--- src/rtl/pulse_pkg.sv ---
// Shared widths, FSM states and threshold helper for the pulse peak detector.
package pulse_pkg;

  localparam int DATA_W   = 20;
  localparam int PERIOD_W = 16;

  typedef enum logic [1:0] {
    ST_INIT,
    ST_SEEK_MAX,
    ST_SEEK_MIN
  } state_e;

  // hi - lo >= thr, evaluated one bit wider so a negative difference never wraps
  function automatic logic diff_ge(
    input logic [DATA_W-1:0] hi,
    input logic [DATA_W-1:0] lo,
    input logic [DATA_W:0]   thr
  );
    logic [DATA_W:0] d;
    d = {1'b0, hi} - {1'b0, lo};
    return !d[DATA_W] && (d >= thr);
  endfunction

endpackage

--- src/rtl/sat_counter.sv ---
// Sample interval counter: counts enabled samples, loadable, saturates at MAX.
module sat_counter
  import pulse_pkg::*;
#(
  parameter logic [PERIOD_W-1:0] MAX = '1
) (
  input  logic                CLK_Filter,
  input  logic                rst_n,
  input  logic                en_i,
  input  logic                load_i,
  input  logic [PERIOD_W:0]   load_val_i,
  output logic [PERIOD_W-1:0] cnt_o,
  output logic                sat_o
);

  logic [PERIOD_W-1:0] cnt_q;
  logic [PERIOD_W-1:0] cnt_d;
  logic [PERIOD_W:0]   raw;

  always_comb begin
    raw   = load_i ? load_val_i
                   : {1'b0, cnt_q} + (PERIOD_W+1)'(1);
    cnt_d = cnt_q;
    if (en_i) begin
      cnt_d = (raw >= {1'b0, MAX}) ? MAX : raw[PERIOD_W-1:0];
    end
  end

  always_ff @(posedge CLK_Filter or posedge rst_n) begin
    if (rst_n) begin
      cnt_q <= '0;
    end else begin
      cnt_q <= cnt_d;
    end
  end

  assign cnt_o = cnt_q;
  assign sat_o = en_i && !load_i && (cnt_d == MAX);

endmodule

--- src/rtl/pulse_peak_detector.sv ---
// Hysteresis peak/trough tracker producing beat period and amplitude strobes.
module pulse_peak_detector
  import pulse_pkg::*;
#(
  parameter int unsigned HYST       = 1024,
  parameter int unsigned MIN_PERIOD = 50,
  parameter int unsigned MAX_PERIOD = 65535
) (
  input  logic                CLK_Filter,
  input  logic                rst_n,
  input  logic                sample_en,
  input  logic [DATA_W-1:0]   Filt_In,
  output logic                beat_valid,
  output logic [PERIOD_W-1:0] beat_period,
  output logic [DATA_W-1:0]   beat_amplitude,
  output logic                timeout
);

  localparam logic [DATA_W:0]     HYST_T = HYST[DATA_W:0];
  localparam logic [PERIOD_W-1:0] MIN_P  = MIN_PERIOD[PERIOD_W-1:0];
  localparam logic [PERIOD_W-1:0] MAX_P  = MAX_PERIOD[PERIOD_W-1:0];

  state_e              state_q, state_d;
  logic [DATA_W-1:0]   cur_max_q, cur_max_d;
  logic [DATA_W-1:0]   cur_min_q, cur_min_d;
  logic [PERIOD_W-1:0] at_max_q, at_max_d;
  logic                prev_q, prev_d;
  logic                valid_q, valid_d;
  logic [PERIOD_W-1:0] period_q, period_d;
  logic [DATA_W-1:0]   amp_q, amp_d;
  logic                tmo_q, tmo_d;

  logic                conf;
  logic                rebase;
  logic                cnt_sat;
  logic [PERIOD_W-1:0] cnt;
  logic [PERIOD_W:0]   rebase_val;

  // next sample's index measured from the peak just confirmed
  assign rebase_val = {1'b0, cnt} - {1'b0, at_max_q}
                    + (PERIOD_W+1)'(1);

  sat_counter #(
    .MAX (MAX_P)
  ) u_cnt (
    .CLK_Filter (CLK_Filter),
    .rst_n      (rst_n),
    .en_i       (sample_en),
    .load_i     (rebase),
    .load_val_i (rebase_val),
    .cnt_o      (cnt),
    .sat_o      (cnt_sat)
  );

  always_comb begin
    state_d   = state_q;
    cur_max_d = cur_max_q;
    cur_min_d = cur_min_q;
    at_max_d  = at_max_q;
    prev_d    = prev_q;
    valid_d   = 1'b0;
    period_d  = period_q;
    amp_d     = amp_q;
    tmo_d     = tmo_q;
    conf      = 1'b0;
    rebase    = 1'b0;
    if (sample_en) begin
      unique case (state_q)
        ST_INIT: begin
          cur_max_d = Filt_In;
          cur_min_d = Filt_In;
          at_max_d  = cnt;
          state_d   = ST_SEEK_MAX;
        end
        ST_SEEK_MAX: begin
          if (Filt_In > cur_max_q) begin
            cur_max_d = Filt_In;
            at_max_d  = cnt;
          end else if (diff_ge(cur_max_q, Filt_In, HYST_T)) begin
            conf      = 1'b1;
            cur_min_d = Filt_In;
            state_d   = ST_SEEK_MIN;
            if (!prev_q) begin
              prev_d = 1'b1;
              rebase = 1'b1;
              tmo_d  = 1'b0;
            end else if (at_max_q >= MIN_P) begin
              valid_d  = 1'b1;
              period_d = at_max_q;
              amp_d    = cur_max_q - cur_min_q;
              rebase   = 1'b1;
            end
          end
        end
        ST_SEEK_MIN: begin
          if (Filt_In < cur_min_q) begin
            cur_min_d = Filt_In;
          end else if (diff_ge(Filt_In, cur_min_q, HYST_T)) begin
            cur_max_d = Filt_In;
            at_max_d  = cnt;
            state_d   = ST_SEEK_MAX;
          end
        end
        default: state_d = ST_INIT;
      endcase
      if (cnt_sat && !conf) begin
        tmo_d  = 1'b1;
        prev_d = 1'b0;
      end
    end
  end

  always_ff @(posedge CLK_Filter or posedge rst_n) begin
    if (rst_n) begin
      state_q   <= ST_INIT;
      cur_max_q <= '0;
      cur_min_q <= '0;
      at_max_q  <= '0;
      prev_q    <= 1'b0;
      valid_q   <= 1'b0;
      period_q  <= '0;
      amp_q     <= '0;
      tmo_q     <= 1'b0;
    end else begin
      state_q   <= state_d;
      cur_max_q <= cur_max_d;
      cur_min_q <= cur_min_d;
      at_max_q  <= at_max_d;
      prev_q    <= prev_d;
      valid_q   <= valid_d;
      period_q  <= period_d;
      amp_q     <= amp_d;
      tmo_q     <= tmo_d;
    end
  end

  assign beat_valid     = valid_q;
  assign beat_period    = period_q;
  assign beat_amplitude = amp_q;
  assign timeout        = tmo_q;

endmodule

--- config.mk ---
export PLATFORM = ihp-sg13g2
export DESIGN_NAME = pulse_peak_detector
export DESIGN_NICKNAME = d
export VERILOG_FILES = /design/src/rtl/pulse_pkg.sv /design/src/rtl/sat_counter.sv /design/src/rtl/pulse_peak_detector.sv
export SDC_FILE = /design/constraint.sdc
export NUM_CORES = 1
export LEC_CHECK = 0
export BUFFER_PORTS_ARGS = -buffer_cell sg13g2_buf_4
export CELL_PAD_IN_SITES_DETAIL_PLACEMENT = 0
export CELL_PAD_IN_SITES_GLOBAL_PLACEMENT = 2
export CORE_MARGIN = 30
export CORE_UTILIZATION = 41
export DETAILED_ROUTE_END_ITERATION = 6
export PLACE_DENSITY = 0.89
export REMOVE_ABC_BUFFERS = 1
export SYNTH_ARGS = -nofsm -noshare
export SYNTH_HDL_FRONTEND = slang
export SYNTH_SLANG_ARGS = --single-unit
--- constraint.sdc ---
create_clock -name CLK_Filter -period 3.2 [get_ports CLK_Filter]
set_input_delay 0.48 -clock CLK_Filter [delete_from_list [all_inputs] [get_ports CLK_Filter]]
set_output_delay 0.48 -clock CLK_Filter [all_outputs]
set_load 0.03 [all_outputs]
---- Yosys cells after proc, flatten, opt, wreduce, memory -nomap -nowiden ----
Cells that the tools add are included.
Widths: inputs -> output; s select.
operators by class
  reductions and logical operators ........ 19
  multiply operators ...................... 0
  $add $sub $neg .......................... 6
  multiplexer cells ....................... 44
  equality and inequality tests ........... 11
  divide/modulo/power cells ............... 0
  magnitude comparators ................... 6
  shift-type cells ........................ 0
  bitwise gates (word level) .............. 1
operators with widths
  operator               count
  $mux 20                6
  $pmux 20 s3            2
  $mux 16                5
  $pmux 16 s3            1
  $ge 21x11->1 const B   2
  $sub 20x20->21         2
  $mux 1                 24
  $gt 20x20->1           1
  $lt 20x20->1           1
  $reduce_and 5->1       4
  $sub 20x20->20         1
  $add 16x1->17 const B  1
  $add 17x1->17 const B  1
  $ge 17x16->1 const B   1
  $mux 17                1
  $sub 16x16->17         1
  $eq 16x16->1 const B   1
  $ge 16x6->1 const B    1
  $ne 2x2->1 const B     6
  $mux 2                 4
  $pmux 2 s3             1
  $reduce_and 6->1       1
  $logic_and 1x1->1      5
  $logic_not 1->1        4
  8 further kinds        10
word-level totals
  memories ................................ 0
  register bits after elaboration ......... 113
  bits in latches ......................... 0
  output and inout bits ................... 38
  ROM bits ................................ 0
  RAM bits ................................ 0
  bits of input ports ..................... 23

---- Longest topological paths before layout ----
  depth after elaboration ................. 16
  depth in mapped cells ................... 23
  gate-level depth less buffers ........... 16

---- Cells and area by module ----
Synthesis repeated with hierarchy kept, for this count alone.
unflattened totals
  cell total of the unflattened synthesis .. 1216
  area total of the unflattened synthesis .. 17058.2 um2
by module, submodules not included
  module               times used  seq. area each (um2)  cells an instance  area each (um2)
  pulse_peak_detector  1           4751.9                1022               14552.8
  sat_counter          1           783.8                 194                2505.5

---- Least setup slack after synthesis ----
OpenSTA, ideal clock, no wires.
  path kind ............................... input port to flip-flop
  start point ............................. in Filt_In[4]
  end point ............................... reg tmo_q, in the netlist timeout
  library setup time ...................... 127 ps
  arrival time ............................ 2840 ps
  stages on the path ...................... 21
  buffers on the path ..................... 5
  data required time ...................... 3073 ps
  path slack .............................. 233 ps
  cell sequence ........................... buf_1 -> nand2b_1 -> nand4_1 -> nor4_1 -> and3_1 -> or3_1 -> buf_1 -> nand4_1 -> buf_1 -> nand2_1 -> mux2_1 -> a221oi_1 -> and4_1 -> buf_4 -> buf_4 -> o21ai_1 -> a221oi_1 -> and4_2 -> nand4_1 -> a21o_1 -> o21ai_1
between the ends
  longest elaborated chain between the ends .. 16
ends and longest elaborated chain
  item                                                              line                        text
  start: declaration                                                pulse_peak_detector.sv:12   input logic [DATA_W-1:0] Filt_In,
  $sub 20x20->21                                                    pulse_pkg.sv:20             d = {1'b0, hi} - {1'b0, lo};
  $ge 21x11->1 / $logic_not 1->1 (equally long branches)            pulse_pkg.sv:21             return !d[DATA_W] && (d >= thr);
  $logic_and 1x1->1                                                 pulse_pkg.sv:21
  $mux 1                                                            pulse_peak_detector.sv:79   end else if (diff_ge(cur_max_q, Filt_In, HYST_T)) begin
  $mux 1                                                            pulse_peak_detector.sv:76   if (Filt_In > cur_max_q) begin
  $mux 1                                                            pulse_peak_detector.sv:68   unique case (state_q)
  $mux 1                                                            pulse_peak_detector.sv:67   if (sample_en) begin
  $mux 17                                                           sat_counter.sv:21           raw = load_i ? load_val_i
  $ge 17x16->1                                                      sat_counter.sv:25           cnt_d = (raw >= {1'b0, MAX}) ? MAX : raw[PERIOD_W-1:0];
  $mux 16                                                           sat_counter.sv:25
  $mux 16                                                           sat_counter.sv:24           if (en_i) begin
  $eq 16x16->1                                                      sat_counter.sv:38           assign sat_o = en_i && !load_i && (cnt_d == MAX);
  $logic_and 1x1->1                                                 sat_counter.sv:38
  $logic_and 1x1->1                                                 pulse_peak_detector.sv:106  if (cnt_sat && !conf) begin
  $ne 2x1->1 (no line) / $reduce_bool 2->1 (equally long branches)  -
  $reduce_and 5->1 (no line)                                        -
  end signal: assignment                                            pulse_peak_detector.sv:133  tmo_q <= tmo_d;
  end: declaration                                                  pulse_peak_detector.sv:31   logic tmo_q, tmo_d;
Several ways; a longest one is shown, not always the timed one. The select of a mux whose other input is x is not followed.
A chain may end at the register's enable or synchronous reset.

---- Worst setup path after layout ----
  start point ............................. reg u_cnt.cnt_q[2], in the netlist u_cnt.cnt_o[2]
  end point ............................... reg u_cnt.cnt_q[2], in the netlist u_cnt.cnt_o[2]
between the ends
  longest elaborated chain between the ends .. 6
ends and longest elaborated chain
  item                      line                       text
  start: declaration        sat_counter.sv:16          logic [PERIOD_W-1:0] cnt_q;
  start signal: assignment  sat_counter.sv:33          cnt_q <= cnt_d;
  $sub 16x16->17            pulse_peak_detector.sv:40  assign rebase_val = {1'b0, cnt} - {1'b0, at_max_q}
  $add 17x1->17             pulse_peak_detector.sv:41  + (PERIOD_W+1)'(1);
  $mux 17                   sat_counter.sv:21
  $ge 17x16->1              sat_counter.sv:25
  $mux 16                   sat_counter.sv:25
  $mux 16 (*)               sat_counter.sv:24
  named net u_cnt.cnt_d[2]  sat_counter.sv:17          logic [PERIOD_W-1:0] cnt_d;
The timed path passes the listed nets; every way through them passes the cells marked *.

==> key figures <==
Route
  – Wire length per cell: 27.1 um
  – Total number of vias: 8,496
  – Iteration-0 DRC Markers: 424
  – Via density per instance: 6.47
  – Router iterations before antenna repair: 5
  – Post-route antenna net violation count: 0
  – Drc violations: 0
  – Final WL: 35.6 mm

Floorplanning
  – Initial Utilization: 41.4%
  – Die H: 262 um
  – Die area: 68,500 um^2
  – Core Region: 40,300 um^2
  – # Taps: 0
  – Boundary Pins: 61
  – Die Width: 262 um
  – # rows: 53

Layout
  – Diodes inserted: 0
  – Post-Layout Cell Count: 1,314
  – # fillers: 2,404
  – P&R area growth vs syn: 14.5%
  – Register area: 5540 um^2
  – Area occupied by multi-input gates: 9770 um^2
  – Layout net count: 1,324
  – Fraction of layout cells with a size suffix above 1: 11.9%

Timing
  – Final Skew: 0.0167 ns
  – Final hold viol count: 0
  – Period utilization: 92.0%
  – Max-slew headroom: 84.1%
  – Max-fanout violation count: 1
  – Final min period: 2.95 ns
  – Slew Limit Fails: 0
  – Unrepaired setup endpoints after global routing: no
  – Achievable Freq: 0.340 GHz
  – Final setup viols: 0
  – Worst slew pin tran: 0.398 ns

Synth
  – Yosys top cell area share: 33.2%
  – Post-synthesis sequential area ratio: 33.2%
  – Yosys reg bits: 113
  – Yosys cell types: 40
  – Cell Area, Synth: 16,700 um^2
  – Synth Instances: 1,183
  – Synth warn: 1
  – Synth top area cells: dfrbpq_1 (33%), mux2_1 (10%), o21ai_1 (5.2%), xnor2_1 (4.7%), nand2_1 (4.0%)
  – Most frequent cell after synthesis: dfrbpq_1
  – Synth Flop Type: dfrbpq_1
  – Commonest cells in the netlist: dfrbpq_1 (113), o21ai_1 (96), mux2_1 (93)
  – Syn avg cell area: 14.1 um^2
  – Yosys top cell by area: dfrbpq_1

CTS
  – Clock transition at path regs: 0.02 ns
  – Num Clock Sinks: 113
  – Latest clock arrival within the worst-skew pair: 0.38 ns
  – Htree depth: 5
  – Root Buffer: buf_8
  – Inserted Clock Buffers: 49
  – Clk buf depth: 3
  – Hold_buf cts: 0
  – TritonCTS clock tree: built

Power
  – NetSw: 3.82 mW
  – Total power: 10.5 mW
  – Clock power frac: 20.2%
  – Internal power: 6.65 mW
  – Reg power frac: 31.1%
  – Worst vdd ir: 8.26 mV
  – Comb power frac: 48.8%
  – Switch share: 36.5%
  – P per Cell Area: 548 nW/um^2
  – Pleak: 1450 nW

Critical path
  – Worst Setup Path Type: register to register
  – Worst setup EP type: register
  – Required time worst endpoint: 3.43 ns
  – R2R Setup Slk: 0.25 ns
  – RR Endpoint: u_cnt.cnt_o[2]
  – R2R depth: 19
  – Worst R2R Start: u_cnt.cnt_o[2]
  – Crit start category: register
  – Critical path arrival: 3.18 ns
  – Worst-path maximum fanout: 5

GRT
  – Total global-route track usage: 6.86%
  – First-pass GRT wire length: 56.4 mm
  – Vias in the first global route: 8,639
  – Initial antenna violation count: 0
  – GR Util Metal2: 17.2%
  – Metal4 GRT Util: 0%
  – Remaining global-route overflow: 0
  – Metal3 Track Usage GR: 10.9%
  – Largest net degree at the start of global routing: 17
  – Grt peak-use layer: Metal2

Hold path
  – Min-delay src: beat_amplitude[12]
  – Worst hold path depth: 2
  – Hold/Removal Path Class: register to register
  – Worst Hold End: beat_amplitude[12]

Placed design
  – Post-DP HPWL: 27.5 mm
  – Placed Instances: 1,244
  – # port buffers: 60
  – GPL Wtd Cong: 0.490

Run
  – Max-cap violations: 0

Run status
  – Failing checks: max-fanout violations
  – Status: complete, but fails checks
## sequential cells by signal, indices dropped and copies added (netlist names)
signal	flops
timeout	1
state_q	2
u_cnt.cnt_o	16
beat_amplitude	20
cur_max_q	20
beat_valid	1
beat_period	16
at_max_q	16
cur_min_q	20
prev_q	1
## power by group through the flow
stage	sequential (mW)	clock, mW	combinational (mW)
after floorplan	3.40	0	3.44
after global placement	3.26	0	5.03
after detailed placement	3.27	0	5.05
after CTS	3.27	2.13	5.10
after global routing	3.35	2.21	5.63
final	3.26	2.11	5.11
## per-layer routing
metal	vias to the layer above	part of all wire, %	routed length [um]
Metal5	-	0.011	4
Metal3	157	44	15500
Metal1	4429	-	-
Metal2	3906	54	19200
Metal4	4	2.5	884
## worst max-delay path: stages (launching register included)
cell	delay [ns]
dfrbpq_1	0.22
nor2b_2	0.18
nand4_1	0.23
o21ai_1	0.15
o21ai_1	0.09
buf_2	0.11
nor4_1	0.20
buf_1	0.15
nor4_2	0.07
nor4_1	0.17
or3_1	0.13
nand2b_2	0.10
xor2_1	0.14
nand3_1	0.15
and3_1	0.13
nor4_2	0.17
buf_1	0.13
a21o_1	0.13
o21ai_1	0.07
a22oi_1	0.09
## how the worst max path moves through the flow
stage                              start             end  depth (start not counted)
after floorplan               Filt_In[6]  beat_period[0]                         14
after global placement        Filt_In[6]         timeout                         18
after detailed placement      Filt_In[6]         timeout                         18
after CTS                 u_cnt.cnt_o[1]  u_cnt.cnt_o[2]                         18
after global routing      u_cnt.cnt_o[1]  u_cnt.cnt_o[2]                         19
final                     u_cnt.cnt_o[2]  u_cnt.cnt_o[2]                         19
## cell families after synthesis
logic type | count (synthesis) | synth area share (%)
AO/OA/AOI/OAI | 237 | 14.6
multiplexers | 95 | 10.3
AND/OR/NAND/NOR | 492 | 26.6
XOR/XNOR | 80 | 6.95
flip-flops | 113 | 33.2
buffers and inverters | 166 | 8.34
## final cells by class
cell class	count	share of cell area, %
multi-input combinational	904	51.1
clock buffer	49	7.86
sequential	113	28.9
clock inverter	15	0.427
timing repair buffer	168	9.82
inverter	65	1.87
## what timing repair did
action	4_1_cts	5_1_grt
setup endpoints to repair	0	12
setup buffers	0	6
resized for setup	0	1
## metrics by stage
step	worst slack [ns]	TNS, ns	util [%]	area (um^2)	hold slack, ns
floorplan	-1.28	-44.76	-	15700	0.295
global placement	0.0213	0	43.4	17500	0.294
detailed placement	-0.0386	-0.0474	43.4	17500	0.296
CTS	0.190	0	47.3	19100	0.288
global route	0.00474	0	47.5	19100	0.276
finish	0.255	0	47.5	19100	0.301
## cell usage in the layout, fill, tap and decap left out, drive strengths merged, types with 13 or more instances in the layout
cell    netlist  routed
a21o         20      20
a21oi        64      64
a221oi       30      30
a22oi        27      27
and2         22      22
buf         101     217
dfrbpq      113     113
inv          65      80
mux2         95      95
nand2        92      92
nand2b       63      63
nand3        33      33
nand4        29      29
nor2         93      93
nor2b        52      52
nor3         38      38
nor4         23      23
o21ai        96      96
or2          13      13
xnor2        54      54
xor2         26      26
(Power assumes the default switching activity.)
